## src/rtl/mem_access_stage_pkg.sv

```systemverilog
// rtl/mem_access_stage_pkg.sv - shared access-size codes, FSM states and fault check for the memory stage
package mem_access_stage_pkg;

   localparam logic [2:0] FNC_LB  = 3'b000;
   localparam logic [2:0] FNC_LH  = 3'b001;
   localparam logic [2:0] FNC_LW  = 3'b010;
   localparam logic [2:0] FNC_LBU = 3'b100;
   localparam logic [2:0] FNC_LHU = 3'b101;
   localparam logic [2:0] FNC_SB  = 3'b000;
   localparam logic [2:0] FNC_SH  = 3'b001;
   localparam logic [2:0] FNC_SW  = 3'b010;

   typedef enum logic [1:0] {
      ST_IDLE = 2'd0,
      ST_REQ  = 2'd1,
      ST_WAIT = 2'd2
   } state_e;

   // Illegal size code or an address not aligned to the access size.
   function automatic logic is_fault(input logic [2:0] funct3, input logic [1:0] addr);
      logic f;
      f = 1'b1;
      case (funct3)
         FNC_LB, FNC_LBU: f = 1'b0;
         FNC_LH, FNC_LHU: f = addr[0];
         FNC_LW:          f = (addr != 2'b00);
         default:         f = 1'b1;
      endcase
      return f;
   endfunction

endpackage

```

## src/rtl/mem_access_stage_load_align.sv

```systemverilog
// rtl/mem_access_stage_load_align.sv - byte-lane extraction and sign/zero extension of a read word
module load_align
   import mem_access_stage_pkg::*;
(
   input  logic [31:0] rdata,
   input  logic [1:0]  addr,
   input  logic [2:0]  funct3,
   output logic [31:0] data
);

   logic [31:0] shifted;

   always_comb begin
      shifted = rdata >> {addr, 3'b000};
      case (funct3)
         FNC_LB:  data = {{24{shifted[7]}}, shifted[7:0]};
         FNC_LH:  data = {{16{shifted[15]}}, shifted[15:0]};
         FNC_LBU: data = {24'h0, shifted[7:0]};
         FNC_LHU: data = {16'h0, shifted[15:0]};
         default: data = shifted;
      endcase
   end

endmodule

```

## src/rtl/mem_access_stage.sv

```systemverilog
// rtl/mem_access_stage.sv - pipeline memory stage: ALU pass-through, load/store handshake with data memory
module mem_access_stage
   import mem_access_stage_pkg::*;
(
   input  logic        clk,
   input  logic        rst_n,
   input  logic        ex_valid,
   input  logic        ex_is_load,
   input  logic        ex_is_store,
   input  logic [2:0]  ex_funct3,
   input  logic [31:0] ex_alu_out,
   input  logic [31:0] ex_store_data,
   input  logic [4:0]  ex_rd,
   output logic        stall,
   output logic        wb_valid,
   output logic [4:0]  wb_rd,
   output logic [31:0] wb_data,
   output logic        mem_fault,
   output logic        dmem_req,
   output logic [31:0] dmem_addr,
   output logic [3:0]  dmem_we,
   output logic [31:0] dmem_wdata,
   input  logic        dmem_gnt,
   input  logic        dmem_rvalid,
   input  logic [31:0] dmem_rdata
);

   state_e      state_q, state_d;
   logic        wb_valid_q, wb_valid_d;
   logic [4:0]  wb_rd_q, wb_rd_d;
   logic [31:0] wb_data_q, wb_data_d;
   logic        mem_fault_q, mem_fault_d;
   logic [31:0] addr_q, addr_d;
   logic [2:0]  f3_q, f3_d;
   logic [4:0]  rd_q, rd_d;
   logic        is_store_q, is_store_d;
   logic [3:0]  we_q, we_d;
   logic [31:0] wdata_q, wdata_d;
   logic [31:0] load_data;

   load_align u_load_align (
      .rdata  (dmem_rdata),
      .addr   (addr_q[1:0]),
      .funct3 (f3_q),
      .data   (load_data)
   );

   always_comb begin
      state_d     = state_q;
      wb_valid_d  = 1'b0;
      wb_rd_d     = wb_rd_q;
      wb_data_d   = wb_data_q;
      mem_fault_d = 1'b0;
      addr_d      = addr_q;
      f3_d        = f3_q;
      rd_d        = rd_q;
      is_store_d  = is_store_q;
      we_d        = we_q;
      wdata_d     = wdata_q;
      case (state_q)
         ST_IDLE: begin
            if (ex_valid) begin
               if (!ex_is_load && !ex_is_store) begin
                  wb_valid_d = 1'b1;
                  wb_rd_d    = ex_rd;
                  wb_data_d  = ex_alu_out;
               end else if (is_fault(ex_funct3, ex_alu_out[1:0])) begin
                  mem_fault_d = 1'b1;
               end else begin
                  addr_d     = ex_alu_out;
                  f3_d       = ex_funct3;
                  rd_d       = ex_rd;
                  is_store_d = ex_is_store;
                  we_d       = 4'b0000;
                  wdata_d    = ex_store_data;
                  // Store lanes are fixed here so the request outputs hold steady through REQ.
                  if (ex_is_store) begin
                     case (ex_funct3)
                        FNC_SB, FNC_LBU: begin
                           we_d    = 4'b0001 << ex_alu_out[1:0];
                           wdata_d = {4{ex_store_data[7:0]}};
                        end
                        FNC_SH, FNC_LHU: begin
                           we_d    = ex_alu_out[1] ? 4'b1100 : 4'b0011;
                           wdata_d = {2{ex_store_data[15:0]}};
                        end
                        FNC_SW:  we_d = 4'b1111;
                        default: we_d = 4'b0000;
                     endcase
                  end
                  state_d = ST_REQ;
               end
            end
         end
         ST_REQ: begin
            if (dmem_gnt) begin
               we_d    = 4'b0000;
               state_d = is_store_q ? ST_IDLE : ST_WAIT;
            end
         end
         ST_WAIT: begin
            if (dmem_rvalid) begin
               wb_valid_d = 1'b1;
               wb_rd_d    = rd_q;
               wb_data_d  = load_data;
               state_d    = ST_IDLE;
            end
         end
         default: state_d = ST_IDLE;
      endcase
   end

   always_ff @(posedge clk or negedge rst_n) begin
      if (!rst_n) begin
         state_q     <= ST_IDLE;
         wb_valid_q  <= 1'b0;
         wb_rd_q     <= 5'd0;
         wb_data_q   <= 32'd0;
         mem_fault_q <= 1'b0;
         addr_q      <= 32'd0;
         f3_q        <= 3'd0;
         rd_q        <= 5'd0;
         is_store_q  <= 1'b0;
         we_q        <= 4'd0;
         wdata_q     <= 32'd0;
      end else begin
         state_q     <= state_d;
         wb_valid_q  <= wb_valid_d;
         wb_rd_q     <= wb_rd_d;
         wb_data_q   <= wb_data_d;
         mem_fault_q <= mem_fault_d;
         addr_q      <= addr_d;
         f3_q        <= f3_d;
         rd_q        <= rd_d;
         is_store_q  <= is_store_d;
         we_q        <= we_d;
         wdata_q     <= wdata_d;
      end
   end

   assign stall      = (state_q != ST_IDLE);
   assign dmem_req   = (state_q == ST_REQ);
   assign dmem_addr  = {addr_q[31:2], 2'b00};
   assign dmem_we    = we_q;
   assign dmem_wdata = wdata_q;
   assign wb_valid   = wb_valid_q;
   assign wb_rd      = wb_rd_q;
   assign wb_data    = wb_data_q;
   assign mem_fault  = mem_fault_q;

endmodule

```

## config.mk

```make
export PLATFORM = asap7
export DESIGN_NAME = mem_access_stage
export DESIGN_NICKNAME = d
export VERILOG_FILES = /design/src/rtl/mem_access_stage_pkg.sv /design/src/rtl/mem_access_stage_load_align.sv /design/src/rtl/mem_access_stage.sv
export SDC_FILE = /design/constraint.sdc
export NUM_CORES = 1
export LEC_CHECK = 0
export BUFFER_PORTS_ARGS = -buffer_cell BUFx2_ASAP7_75t_R
export CELL_PAD_IN_SITES_DETAIL_PLACEMENT = 0
export CELL_PAD_IN_SITES_GLOBAL_PLACEMENT = 2
export CORE_ASPECT_RATIO = 1.75
export CORE_MARGIN = 0.5
export CORE_UTILIZATION = 32
export CORNER = BC
export CTS_CLUSTER_DIAMETER = 50
export CTS_CLUSTER_SIZE = 10
export DETAILED_ROUTE_END_ITERATION = 7
export MAX_ROUTING_LAYER = M5
export PLACE_DENSITY = 0.83
export SLEW_MARGIN = 20
export SYNTH_ARGS = -nofsm -noshare
export SYNTH_HDL_FRONTEND = slang
export SYNTH_SLANG_ARGS = --single-unit
```

## constraint.sdc

```tcl
# times in ps, capacitances in fF
create_clock -name clk -period 430 [get_ports clk]
set_input_delay 64.5 -clock clk [delete_from_list [all_inputs] [get_ports clk]]
set_output_delay 64.5 -clock clk [all_outputs]
set_load 1 [all_outputs]
```

==> Yosys cells after proc, flatten, opt, wreduce, memory -nomap -nowiden <==
Cells that the tools add are included.
{ "op_classes": {"bitwise_logic": 2, "eq_ne": 15, "n_reduce_logical": 16, "mux": 38, "shift": 2} }
{ "ops": {"columns": ["cell", "n"], "rows": [
  ["2-to-1 mux 32 bit", 4],
  ["case mux 32 bit (2 select lines)", 2],
  ["case mux 32 bit (4 select lines)", 1],
  ["right shift 32 x 5 -> 32 bit", 1],
  ["2-to-1 mux 4 bit", 6],
  ["2-to-1 mux 5 bit", 3],
  ["equality test 3 bit, second input constant", 4],
  ["2-to-1 mux 2 bit", 6],
  ["case mux 4 bit (3 select lines)", 1],
  ["2-to-1 mux 1 bit", 10],
  ["!= test 2 bit, second input constant", 5],
  ["case mux 5 bit (2 select lines)", 1],
  ["AND reduction 5 bit", 2],
  ["case mux 4 bit (2 select lines)", 1],
  ["AND reduction 4 bit", 2],
  ["nonzero test 2 bit", 4],
  ["equality test 3 x 1 -> 1 bit, second input constant", 2],
  ["logical NOT 3 bit", 2],
  ["case mux 2 bit (3 select lines)", 1],
  ["OR reduction 2 bit", 2],
  ["left shift 1 x 2 -> 4 bit, first input constant", 1],
  ["equality test 3 x 2 -> 1 bit, second input constant", 1],
  ["case mux 1 bit (3 select lines)", 1],
  ["equality test 2 x 1 -> 1 bit, second input constant", 1],
  ["7 further kinds", 9]
]} }
{ "totals": {"reg_bits": 118, "input_bits": 111} }

==> Longest topological paths before layout <==
Gate-level depths: netlist (run 1).
{ "logic_depth": {"depth_word": 10, "ltp_mapped": 7} }

==> Cells and area by module <==
A second synthesis (run 1) with hierarchy kept.
{ "hier_totals": {"hier_cells": 839, "hier_area_um2": 104.568} }
{ "modules_own_cells": {"columns": ["mod", "cells_per_inst", "area_per_inst_um2", "instances"], "rows": [
  ["mem_access_stage", 709, 92.262, 1],
  ["load_align", 130, 12.306, 1]
]} }

==> Worst setup path before layout (run 1) <==
No wires, ideal clock.
{ "synth_path": {"path_kind": "input port to flip-flop", "startpoint": "in ex_alu_out[0]", "endpoint": "reg wdata_q[14], in the netlist dmem_wdata[14]", "n_path_buf": 2, "required_time_ps": 415.3, "setup_ps": 14.7, "arrival_time_ps": 192.4, "stages": 5, "slack_ps": 222.8, "path_cell_list": "OR4x1 AOI211x1 BUFx2 BUFx3 AO21x1"} }
{ "synth_via": {"elab_chain_cells": 7} }
{ "synth_lines": {"columns": ["item", "line", "rtl"], "rows": [
  ["start: declaration", "mem_access_stage.sv:11", "input logic [31:0] ex_alu_out,"],
  ["nonzero test 2 bit", "mem_access_stage_pkg.sv:26", "FNC_LW: f = (addr != 2'b00);"],
  ["case mux 1 bit (3 select lines) *", "mem_access_stage_pkg.sv:23", "case (funct3)"],
  ["2-to-1 mux 1 bit *", "mem_access_stage.sv:63", "if (!ex_is_load && !ex_is_store) begin"],
  ["2-to-1 mux 1 bit *", "mem_access_stage.sv:62", "if (ex_valid) begin"],
  ["2-to-1 mux 1 bit *", "mem_access_stage.sv:60", "case (state_q)"],
  ["NOT 1 bit (no source line) *", null, null],
  ["AND reduction 4 bit (no source line) *", null, null],
  ["end signal: assignment", "mem_access_stage.sv:137", "wdata_q <= wdata_d;"],
  ["end: declaration", "mem_access_stage.sv:38", "logic [31:0] wdata_q, wdata_d;"]
]} }
Mark *: on every way between the ends. The rest lies on a longest branch, timed or not. The select of a mux whose other input is x is not followed.
A chain may end at the register's enable or synchronous reset.

==> Worst setup path in the final report (run 1) <==
{ "layout_path": {"startpoint": "reg addr_q[0]", "endpoint": "reg wb_data_q[17], in the netlist wb_data[17]"} }
{ "layout_via": {"elab_chain_cells": 4} }
{ "layout_lines": {"columns": ["item", "line", "rtl"], "rows": [
  ["start: declaration", "mem_access_stage.sv:33", "logic [31:0] addr_q, addr_d;"],
  ["start signal: assignment", "mem_access_stage.sv:132", "addr_q <= addr_d;"],
  ["right shift 32 x 5 -> 32 bit", "mem_access_stage_load_align.sv:14", "shifted = rdata >> {addr, 3'b000};"],
  ["case mux 32 bit (4 select lines)", "mem_access_stage_load_align.sv:15", "case (funct3)"],
  ["2-to-1 mux 32 bit", "mem_access_stage.sv:102", "if (dmem_rvalid) begin"],
  ["case mux 32 bit (2 select lines)", "mem_access_stage.sv:60", null],
  ["end signal: assignment", "mem_access_stage.sv:130", "wb_data_q <= wb_data_d;"],
  ["end: declaration", "mem_access_stage.sv:31", "logic [31:0] wb_data_q, wb_data_d;"]
]} }
Every way passes these cells. The select of a mux whose other input is x is not followed.

==> metrics.txt, run 1 <==
worst hold path type=input port to async pin; gpl congestion=0.589; CTS Sinks=118; min Tclk post-route=296 ps; Final Cell Area=129 um2; final setup fails=0; Peak Freq=3.38 GHz; total power=0.00219 W; Multi-input gate area=43.7 um2; #FFs+latches synth=118; final setup margin=134 ps; Final nets=1184; CP Buf/Inv Count=2; H-tree depth=4; crit-path cells=BUFx3, INVx1, AO211x2, OAI21x1, AOI211x1, OA211x2; final wirelength=2670 um; maximum vdd ir drop=4.15 mV; initial drt markers=188; Worst-path clk slew=10 ps; Leak=66.1 nW; slowest stage cell, crit path=INVx1; setup_tns=0 ps; clk root buf=BUFx8; synthesized cell area=99.9 um2; first-pass GRT wire length=4010 um; status=finished clean; post-synthesis cell type count=28; die width=14.4 um; layout cell share with drive strength beyond 1=0.398; worst slack, placed=105 ps; Worst Path Class, Setup=flip-flop to flip-flop; Max Cap Violations=0; CP arrival=338 ps; Final ANT Viol Nets=0; setup bufs post-CTS=0; Starting Density=0.324; IO Port Bufs=217; WL/cell=2.12 um; Startpoint Class=flip-flop; slowest cell delay on critical path=57 ps; pin count of the biggest net entering global routing=78; GR Util All Layers=0.123; CTS tree=built; Post-Syn Instances=786; Synth Area per Inst=0.127 um2; CP required=472 ps; Reg area=44.7 um2; Post-CTS Hold Buffers=0; Seq/Total Area, Yosys=0.448; worst-margin pin slew=182 ps; First-pass DRT Iterations=4; RSZ-0062 raised after global routing=false; dominant synthesized flop cell=DFFASRHQNx1; # diodes=0; Max Buffers Root-to-Sink=2; Final Hold Viols=0; Slew headroom=0.431; pwr/cell area=17000 nW/um2; fillers=1706; Warnings, synthesis=1; Slew Viols, Final=0; worst skew pair latency=63 ps; number of core rows=86; Critical Path Fanout Max=34; vias in the first global route=7332; Top delay family on crit path=compound AO/OA/AOI/OAI gates; post_cts resized=0; synth top area cells=DFFASRHQNx1 (45%), AO21x1 (12%), AND2x2 (6.6%); Vias=7766; Num CTS Buffers=17; async set-reset flop share out of synthesis=1.00; CORE AREA=308 um2; Setup Skew=8.37 ps; CP Capture Type=flip-flop; area leader, netlist=DFFASRHQNx1; P&R area growth vs syn=28.7%; grt total ovfl=0; die area=350 um2; Die Height=24.4 um; Ports=220; Yosys top cell area share=0.448; DRC=0; period utilization=0.688; hpwl dp=2010 um; vias per std cell=6.17; Placed Area=121 um2
-- worst reg2reg max path: stages, from the launching register on --
cell and delay, ps:
DFFASRHQNx1 38, BUFx3 33, INVx1 60, AO211x2 33
OAI21x1 16, AOI211x1 56, OA211x2 38
-- cell type report --
| type | instances | share of cell area |
|---|---|---|
| Timing Repair Buffer | 229 | 0.134 |
| Tie cell | 120 | 0.0408 |
| Sequential cell | 118 | 0.348 |
| Multi-Input combinational cell | 463 | 0.340 |
| Clock inverter | 8 | 0.00567 |
| Tap cell | 172 | 0.0390 |
| Clock buffer | 24 | 0.0510 |
| Inverter | 124 | 0.0424 |
-- sequential cells by signal, summed over array words and instances, names as in the netlist --
register,count
addr_q,32
dmem_wdata,32
dmem_we,4
f3_q,3
is_store_q,1
mem_fault,1
rd_q,5
state_q,2
wb_data,32
wb_rd,5
wb_valid,1
-- cell usage after synthesis (all sizes together) (13+ instances only) --
cell	instances
AND2	75
AND3	14
AO21	143
AOI21	13
BUF	79
DFFASRHQN	118
INV	124
NAND2	20
NOR2	36
OA211	52
OR2	26
OR3	55
-- metrics by stage --
step | hold slack [ps] | instances | util
2_1_floorplan | 37.2 | 904 | -
3_3_place_gp | 38.3 | 1225 | 0.392
3_5_place_dp | 38.8 | 1225 | 0.392
4_1_cts | 16.8 | 1257 | 0.416
5_1_grt | 12.3 | 1258 | 0.417
6_report | 13.3 | 1258 | 0.417
-- cells by family after synthesis --
family,count (synthesis),synth area share
AOI/OAI and AO/OA,234,0.235
and+or+nand+nor,229,0.202
buffers and inverters,203,0.114
DFF,118,0.448
other,2,0.000876
-- cells in the final DEF, fill, tap and decap left out, drive strengths merged --
| cell type | netlist | layout |
|---|---|---|
| AO211 | 1 | 1 |
| TIELO | 1 | 2 |
| INV | 124 | 132 |
| OAI21 | 2 | 2 |
| NAND2 | 20 | 20 |
| OA211 | 52 | 52 |
| AOI211 | 3 | 3 |
| AO21 | 143 | 143 |
| NOR2 | 36 | 36 |
| OR3 | 55 | 55 |
| AO32 | 1 | 1 |
| DFFASRHQN | 118 | 118 |
| AND2 | 75 | 75 |
| NAND3 | 1 | 1 |
| AOI21 | 13 | 13 |
| OR2 | 26 | 26 |
| OA21 | 12 | 12 |
| AND3 | 14 | 14 |
| OR4 | 1 | 1 |
| BUF | 79 | 253 |
| AOI22 | 7 | 7 |
| AND4 | 1 | 1 |
| TIEHI | 1 | 118 |
-- final timing paths --
path	start	to	slack (ps)	depth (start not counted)
min in group clk	ex_rd[1]	rd_q[1]$_DFFE_PN0P_	16	2
worst min register to register	wb_data[6]$_DFFE_PN0P_	wb_data[6]$_DFFE_PN0P_	39	1
max in group asynchronous	rst_n	addr_q[18]$_DFFE_PN0P_	296	3
worst min-delay path	rst_n	addr_q[3]$_DFFE_PN0P_	13	1
worst max register to register	addr_q[0]$_DFFE_PN0P_	wb_data[17]$_DFFE_PN0P_	134	6
worst max-delay path	addr_q[0]$_DFFE_PN0P_	wb_data[17]$_DFFE_PN0P_	134	6
-- power by group --
part | switching [W] | internal (W)
Combinational | 0.000387 | 0.000436
Sequential | 0.0000799 | 0.000620
Clock | 0.000220 | 0.000446
-- layer usage --
layer  part of all wire  global-route usage  vias up  wire length (um)
M7                    0                   -        -                 0
M6                    0                   -        0                 0
M5                0.049              0.0375        0               131
M4                0.069              0.0307      129               183
M3                 0.53               0.206      432              1410
M2                 0.35               0.184     4214               943
M1                    -                   -     2991                 -
Note: power is estimated with default switching activity, not from simulation.
==> inputs of run 2 (changes only) <==
==> constraint.sdc (replaced) <==
# times in ps, capacitances in fF
create_clock -name clk -period 300 [get_ports clk]
set_input_delay 45 -clock clk [delete_from_list [all_inputs] [get_ports clk]]
set_output_delay 45 -clock clk [all_outputs]
set_load 1 [all_outputs]
==> run 2 against run 1 <==
  * Clock skew is 4.6 ps lower
  * Global-route usage is 0.063 points higher
  * Hold slack worse by 10 ps
  * Setup slack worse by 75 ps
  * Maximum frequency is 23% higher
  * Utilization hardly changed
  * Critical path type unchanged
  * Largest cell class unchanged
  * Highest routed layer unchanged
==> metrics.txt, run 2 (same netlist as run 1, synthesis figures left out) <==
status=finished clean; # diodes=0 (unchanged); IO Port Bufs=217 (unchanged); CP endpoint=wb_data[17]$_DFFE_PN0P_; Placed Area=122 um2 (+0.46%); die area=350 um2 (unchanged); pin count of the biggest net entering global routing=61 (-22%); CP Buf/Inv Count=1 (-1); final wirelength=2670 um (+0.15%); RSZ-0062 raised after global routing=false; vias in the first global route=7226 (-1.4%); pwr/cell area=23800 nW/um2 (+40%); Peak Freq=4.16 GHz (+23%); Final nets=1195 (+0.93%); setup_tns=0 ps (unchanged); CP Capture Type=flip-flop; most frequent cells in the layout=BUFx2 (226), AO21x1 (142), INVx1 (122); min Tclk post-route=240 ps (-55.2 ps); Die Height=24.4 um (unchanged); beginning of the critical path=addr_q[0]$_DFFE_PN0P_; Slew headroom=0.546 (+0.116); Final Hold Viols=0 (unchanged); period utilization=0.802 (+0.114); switching share of power=0.310 (-0.00378); clk root buf=BUFx8; r2r setup slk=60 ps (-75 ps); Max Buffers Root-to-Sink=2 (unchanged); maximum vdd ir drop=6.66 mV (+61%); Critical Path Fanout Max=18 (-47%); H-tree depth=4 (unchanged); Net Switching=0.000951 W (+38%); Util after Layout=0.417 (about the same); crit-path cells=INVx1, AO211x2, OAI21x1, AOI211x1, OA211x2; Final ANT Viol Nets=0 (unchanged); hpwl dp=2050 um (+2.0%); vias per std cell=6.12 (-0.87%); CTS Sinks=118 (unchanged); First-pass DRT Iterations=4 (unchanged); total power=0.00307 W (+40%); Vias=7735 (-0.40%); CP arrival=282 ps (-55 ps); Setup Skew=3.73 ps (-4.64 ps); Worst Path Class, Setup=flip-flop to flip-flop; final setup margin=59.5 ps (-74.8 ps); first-pass GRT wire length=4030 um (+0.65%); grt total ovfl=0 (unchanged); final setup fails=0 (unchanged); layout cell share with drive strength beyond 1=0.401 (+0.00331); Final Cell Area=129 um2 (about the same); worst r2r src=addr_q[0]$_DFFE_PN0P_; Levels on crit path=5 (-1); internal power=0.00212 W (+41%); worst skew pair latency=58 ps (-5 ps); Top delay family on crit path=compound AO/OA/AOI/OAI gates; Max Cap Violations=0 (unchanged); post_cts resized=0 (unchanged); die width=14.4 um (unchanged); Leak=66.2 nW (+0.12%); commonest non-fill, non-tap cell in the layout=BUFx2; Worst R2R Path Depth=5 (-1); slowest stage cell, crit path=AOI211x1; Startpoint Class=flip-flop; Clk pwr share=0.286 (-0.018); r2r endpoint=wb_data[17]$_DFFE_PN0P_; WL/cell=2.12 um (-0.33%); P&R area growth vs syn=28.8% (about the same); DRC=0 (unchanged); Slew Viols, Final=0 (unchanged); CP required=342 ps (-130 ps); GR Util All Layers=0.123 (+0.000626); CORE AREA=308 um2 (unchanged); worst-margin pin slew=145 ps (-37.1 ps); Worst-path clk slew=9 ps (about the same); Gate power share=0.386 (+0.010); worst slack, placed=59.1 ps (-45.8 ps); Starting Density=0.324 (unchanged); worst hold path type=input port to flip-flop; slowest cell delay on critical path=54 ps (-2 ps); gpl congestion=0.590 (about the same); Num CTS Buffers=17 (unchanged); initial drt markers=180 (-4.3%); CTS tree=built; number of core rows=86 (unchanged); Ports=220 (unchanged); Reg power frac=0.328 (+0.008)
run 2: cell types whose count changed in the layout (fill, tap and decap cells not counted), moves of 2 or more:
cell and change:
BUFx2 +8, INVx5 -4, BUFx3 +3, BUFx12 -2
BUFx6f +2
run 2: metal layers:
layer  vias to the layer above  track usage  wire length, um
M1                        3008            -                -
M2                        4210        0.192              972
M3                         396        0.209             1420
M4                         121       0.0196              150
M5                           0       0.0391              128
M6                           0            -                0
M7                           -            -                0
run 2: area by class of cell:
type	count	area [um2]
Fill cell	1712	180
Sequential cell	118	44.7
Multi-Input combinational cell	463	43.7
Timing Repair Buffer	240	17.9
Clock buffer	24	6.34
Inverter	124	5.45
Tie cell	120	5.25
Tap cell	172	5.02
Clock inverter	3	0.233
run 2: per-stage QoR:
step | std cells | hold slack [ps]
floorplan | 904 | 28.1
global placement | 1230 | 38.3
detailed placement | 1230 | 38.7
CTS | 1264 | 0.0554
global route | 1264 | 0.164
finish | 1264 | 2.90
run 2: repair_timing:
| item | 4_1_cts | 5_1_grt |
|---|---|---|
| setup buffers | 0 | 0 |
| hold buffers | 7 | 0 |
| endpoints found under the hold margin | 22 | 0 |
run 2: power groups by stage:
stage / clock network [W] / logic, W / registers, W
after floorplan: 0 / 0.000877 / 0.000999
after global placement: 0 / 0.00119 / 0.00102
after detailed placement: 0 / 0.00119 / 0.00102
after CTS: 0.000891 / 0.00120 / 0.00101
after global routing: 0.000912 / 0.00125 / 0.00102
final: 0.000878 / 0.00118 / 0.00101
run 2: how the worst min path moves through the flow:
stage	slack [ps]	endpoint	cells after the start	start
6_report	3	rd_q[1]$_DFFE_PN0P_	2	ex_rd[1]
5_1_grt	0.2	rd_q[1]$_DFFE_PN0P_	2	ex_rd[1]
4_1_cts	0.06	rd_q[1]$_DFFE_PN0P_	2	ex_rd[1]
3_5_place_dp	39	wb_data[6]$_DFFE_PN0P_	1	wb_data[6]$_DFFE_PN0P_
3_3_place_gp	38	wb_data[6]$_DFFE_PN0P_	1	wb_data[6]$_DFFE_PN0P_
2_1_floorplan	28	addr_q[0]$_DFFE_PN0P_	0	rst_n
==> inputs of run 3 (changes only) <==
--- a/config.mk
+++ b/config.mk
@@ -10,13 +10,13 @@
 export CELL_PAD_IN_SITES_GLOBAL_PLACEMENT = 2
 export CORE_ASPECT_RATIO = 1.75
 export CORE_MARGIN = 0.5
-export CORE_UTILIZATION = 32
+export CORE_UTILIZATION = 30
 export CORNER = BC
 export CTS_CLUSTER_DIAMETER = 50
 export CTS_CLUSTER_SIZE = 10
 export DETAILED_ROUTE_END_ITERATION = 7
 export MAX_ROUTING_LAYER = M5
-export PLACE_DENSITY = 0.83
+export PLACE_DENSITY = 0.82
 export SLEW_MARGIN = 20
 export SYNTH_ARGS = -nofsm -noshare
 export SYNTH_HDL_FRONTEND = slang
==> constraint.sdc (replaced) <==
# times in ps, capacitances in fF
create_clock -name clk -period 210 [get_ports clk]
set_input_delay 31.5 -clock clk [delete_from_list [all_inputs] [get_ports clk]]
set_output_delay 31.5 -clock clk [all_outputs]
set_load 1 [all_outputs]
==> run 3 against run 2 <==
  * Global-route usage down 0.091 points
  * Combinational power up 49%
  * Clock-buffer cell count down 1
  * Setup slack worse by 52 ps
  * Register-to-register slack worse by 52 ps
  * Die area up 6.3%
  * Routed wire length up 5.3%
  * Clock power up 55%
  * Sequential share of layout area down 2.1 points
  * Clock skew up 5.4 ps
  * Maximum frequency up 19%
  * Sequential cell count unchanged
==> metrics.txt, run 3 (same netlist as run 1, synthesis figures left out) <==
Vias=8140 (+5.2%); # diodes=0 (unchanged); GR Util All Layers=0.122 (-0.000908); maximum vdd ir drop=9.10 mV (+37%); Worst Path Class, Setup=flip-flop to flip-flop; Max Cap Violations=0 (unchanged); Peak Freq=4.94 GHz (+19%); gpl congestion=0.615 (+4.3%); final setup fails=0 (unchanged); slowest stage cell, crit path=DFFASRHQNx1; number of core rows=89 (+3.5%); crit-path cells=AND2x2, AO21x2, OAI21x1, AOI211x1, BUFx3, OA211x2; setup_tns=0 ps (unchanged); first-pass GRT wire length=4230 um (+5.0%); Gate power share=0.386 (about the same); die area=372 um2 (+6.3%); switching share of power=0.312 (+0.00184); Reg power frac=0.315 (-0.013); RSZ-0062 raised after global routing=false; worst hold path type=input port to flip-flop; Final Hold Viols=0 (unchanged); IO Port Bufs=217 (unchanged); Leak=72.2 nW (+9.1%); CTS Sinks=118 (unchanged); Top Usage Layer GRT=M3; min Tclk post-route=202 ps (-38.1 ps); First-pass DRT Iterations=3 (-1); internal power=0.00313 W (+48%); Final nets=1287 (+7.7%); Net Switching=0.00142 W (+49%); worst skew pair latency=63 ps (+5 ps); pwr/cell area=33300 nW/um2 (+40%); CORE AREA=330 um2 (+6.9%); Slew Viols, Final=0 (unchanged); worst-margin pin slew=93.7 ps (-51.5 ps); CP arrival=253 ps (-29 ps); Starting Density=0.303 (-0.0208); commonest non-fill, non-tap cell in the layout=BUFx2; Critical Path Fanout Max=16 (-2); initial drt markers=224 (+24%); DRC=0 (unchanged); Ports=220 (unchanged); CP Capture Type=flip-flop; CP required=261 ps (-81 ps); Slew headroom=0.707 (+0.161); Max Buffers Root-to-Sink=2 (unchanged); hpwl dp=2170 um (+5.8%); Clk pwr share=0.299 (+0.013); Setup Skew=9.13 ps (+5.40 ps); slowest cell delay on critical path=60 ps (+6 ps); Die Height=25.1 um (+3.1%); GR Layer Usage M2=0.181 (-0.0107); period utilization=0.964 (+0.162); fillers=1761 (+2.9%); die width=14.8 um (+3.1%); most frequent cells in the layout=BUFx2 (300), AO21x1 (142), INVx1 (122); Worst-path clk slew=9 ps (about the same); Num CTS Buffers=17 (unchanged); M4 GRT Util=0.0262 (+0.00658); GR Layer Usage M3=0.214 (+0.00481); CTS tree=built; clk root buf=BUFx8; Startpoint Class=flip-flop; grt total ovfl=0 (unchanged); H-tree depth=4 (unchanged); vias per std cell=5.95 (-2.7%); Final ANT Viol Nets=0 (unchanged); post_cts resized=0 (unchanged); P&R area growth vs syn=37.0%; pin count of the biggest net entering global routing=46 (-25%); Util after Layout=0.415 (-0.00171); total power=0.00456 W (+49%); vias in the first global route=7853 (+8.7%); WL/cell=2.06 um (-2.6%); status=finished clean; final wirelength=2820 um (+5.3%); layout cell share with drive strength beyond 1=0.450 (+0.0489)
==> run 3: cell types whose count changed in the layout (fill, tap and decap cells not counted) <==
cell,before,now
BUFx2,226,300
INVx3,2,6
BUFx3,14,22
BUFx12,2,4
INVx5,0,2
BUFx6f,3,10
==> run 3: stage by stage <==
stage          std cells  hold WS (ps)  cell area [um2]  setup slack, ps
2_1_floorplan        904          14.6              105             12.0
3_3_place_gp        1250          35.3              123             11.0
3_5_place_dp        1250          35.3              123             9.86
4_1_cts             1365         0.387              137             3.20
5_1_grt             1367         0.127              137             3.51
6_report            1367          2.60              137             7.66
==> run 3: path summary, 6_finish.rpt <==
path | start | to | slack, ps | cells past startpoint
max reg2reg | addr_q[1]$_DFFE_PN0P_ | wb_data[26]$_DFFE_PN0P_ | 8 | 6
min reg2reg | wb_data[2]$_DFFE_PN0P_ | wb_data[2]$_DFFE_PN0P_ | 39 | 1
max in group asynchronous | rst_n | wb_data[28]$_DFFE_PN0P_ | 159 | 4
max | addr_q[1]$_DFFE_PN0P_ | wb_data[26]$_DFFE_PN0P_ | 8 | 6
min | ex_alu_out[6] | wb_data[6]$_DFFE_PN0P_ | 3 | 4
min in group asynchronous | rst_n | dmem_wdata[9]$_DFFE_PN0P_ | 7 | 4
==> run 3: repair_timing <==
item,4_1_cts,5_1_grt
setup endpoints to repair,0,36
endpoints found under the hold margin,92,1
hold buffers,83,1
setup buffers,0,1
==> run 3: worst max-delay path: cells and delay by family, from the launching register on <==
family,cells,cell delay [ps]
buf+inv,1,26
flops,1,60
compound gates,4,81
simple gates,1,25
==> run 3: layout make-up <==
type                       count  area [um2]  area share
sequential                   118        44.7       0.327
multi-input combinational    463        43.7       0.319
timing repair buffer         332        25.3       0.185
clock buffer                  23        6.59      0.0482
inverter                     124        5.45      0.0398
tie                          120        5.25      0.0384
tap                          178        5.19      0.0379
clock inverter                 9       0.729     0.00533
==> run 3: routing by layer <==
layer | share of wire | routed length (um) | vias up
M1 | - | - | 3197
M2 | 0.33 | 942 | 4380
M3 | 0.56 | 1580 | 440
M4 | 0.068 | 191 | 123
M5 | 0.038 | 106 | 0
M6 | 0 | 0 | 0
M7 | 0 | 0 | -
==> run 3: power by group through the flow <==
stage	clock (W)	sequential (W)	combinational, W
after floorplan	0	0.00143	0.00125
after global placement	0	0.00145	0.00172
after detailed placement	0	0.00145	0.00173
after CTS	0.00138	0.00144	0.00177
after global routing	0.00141	0.00145	0.00185
final	0.00136	0.00143	0.00176
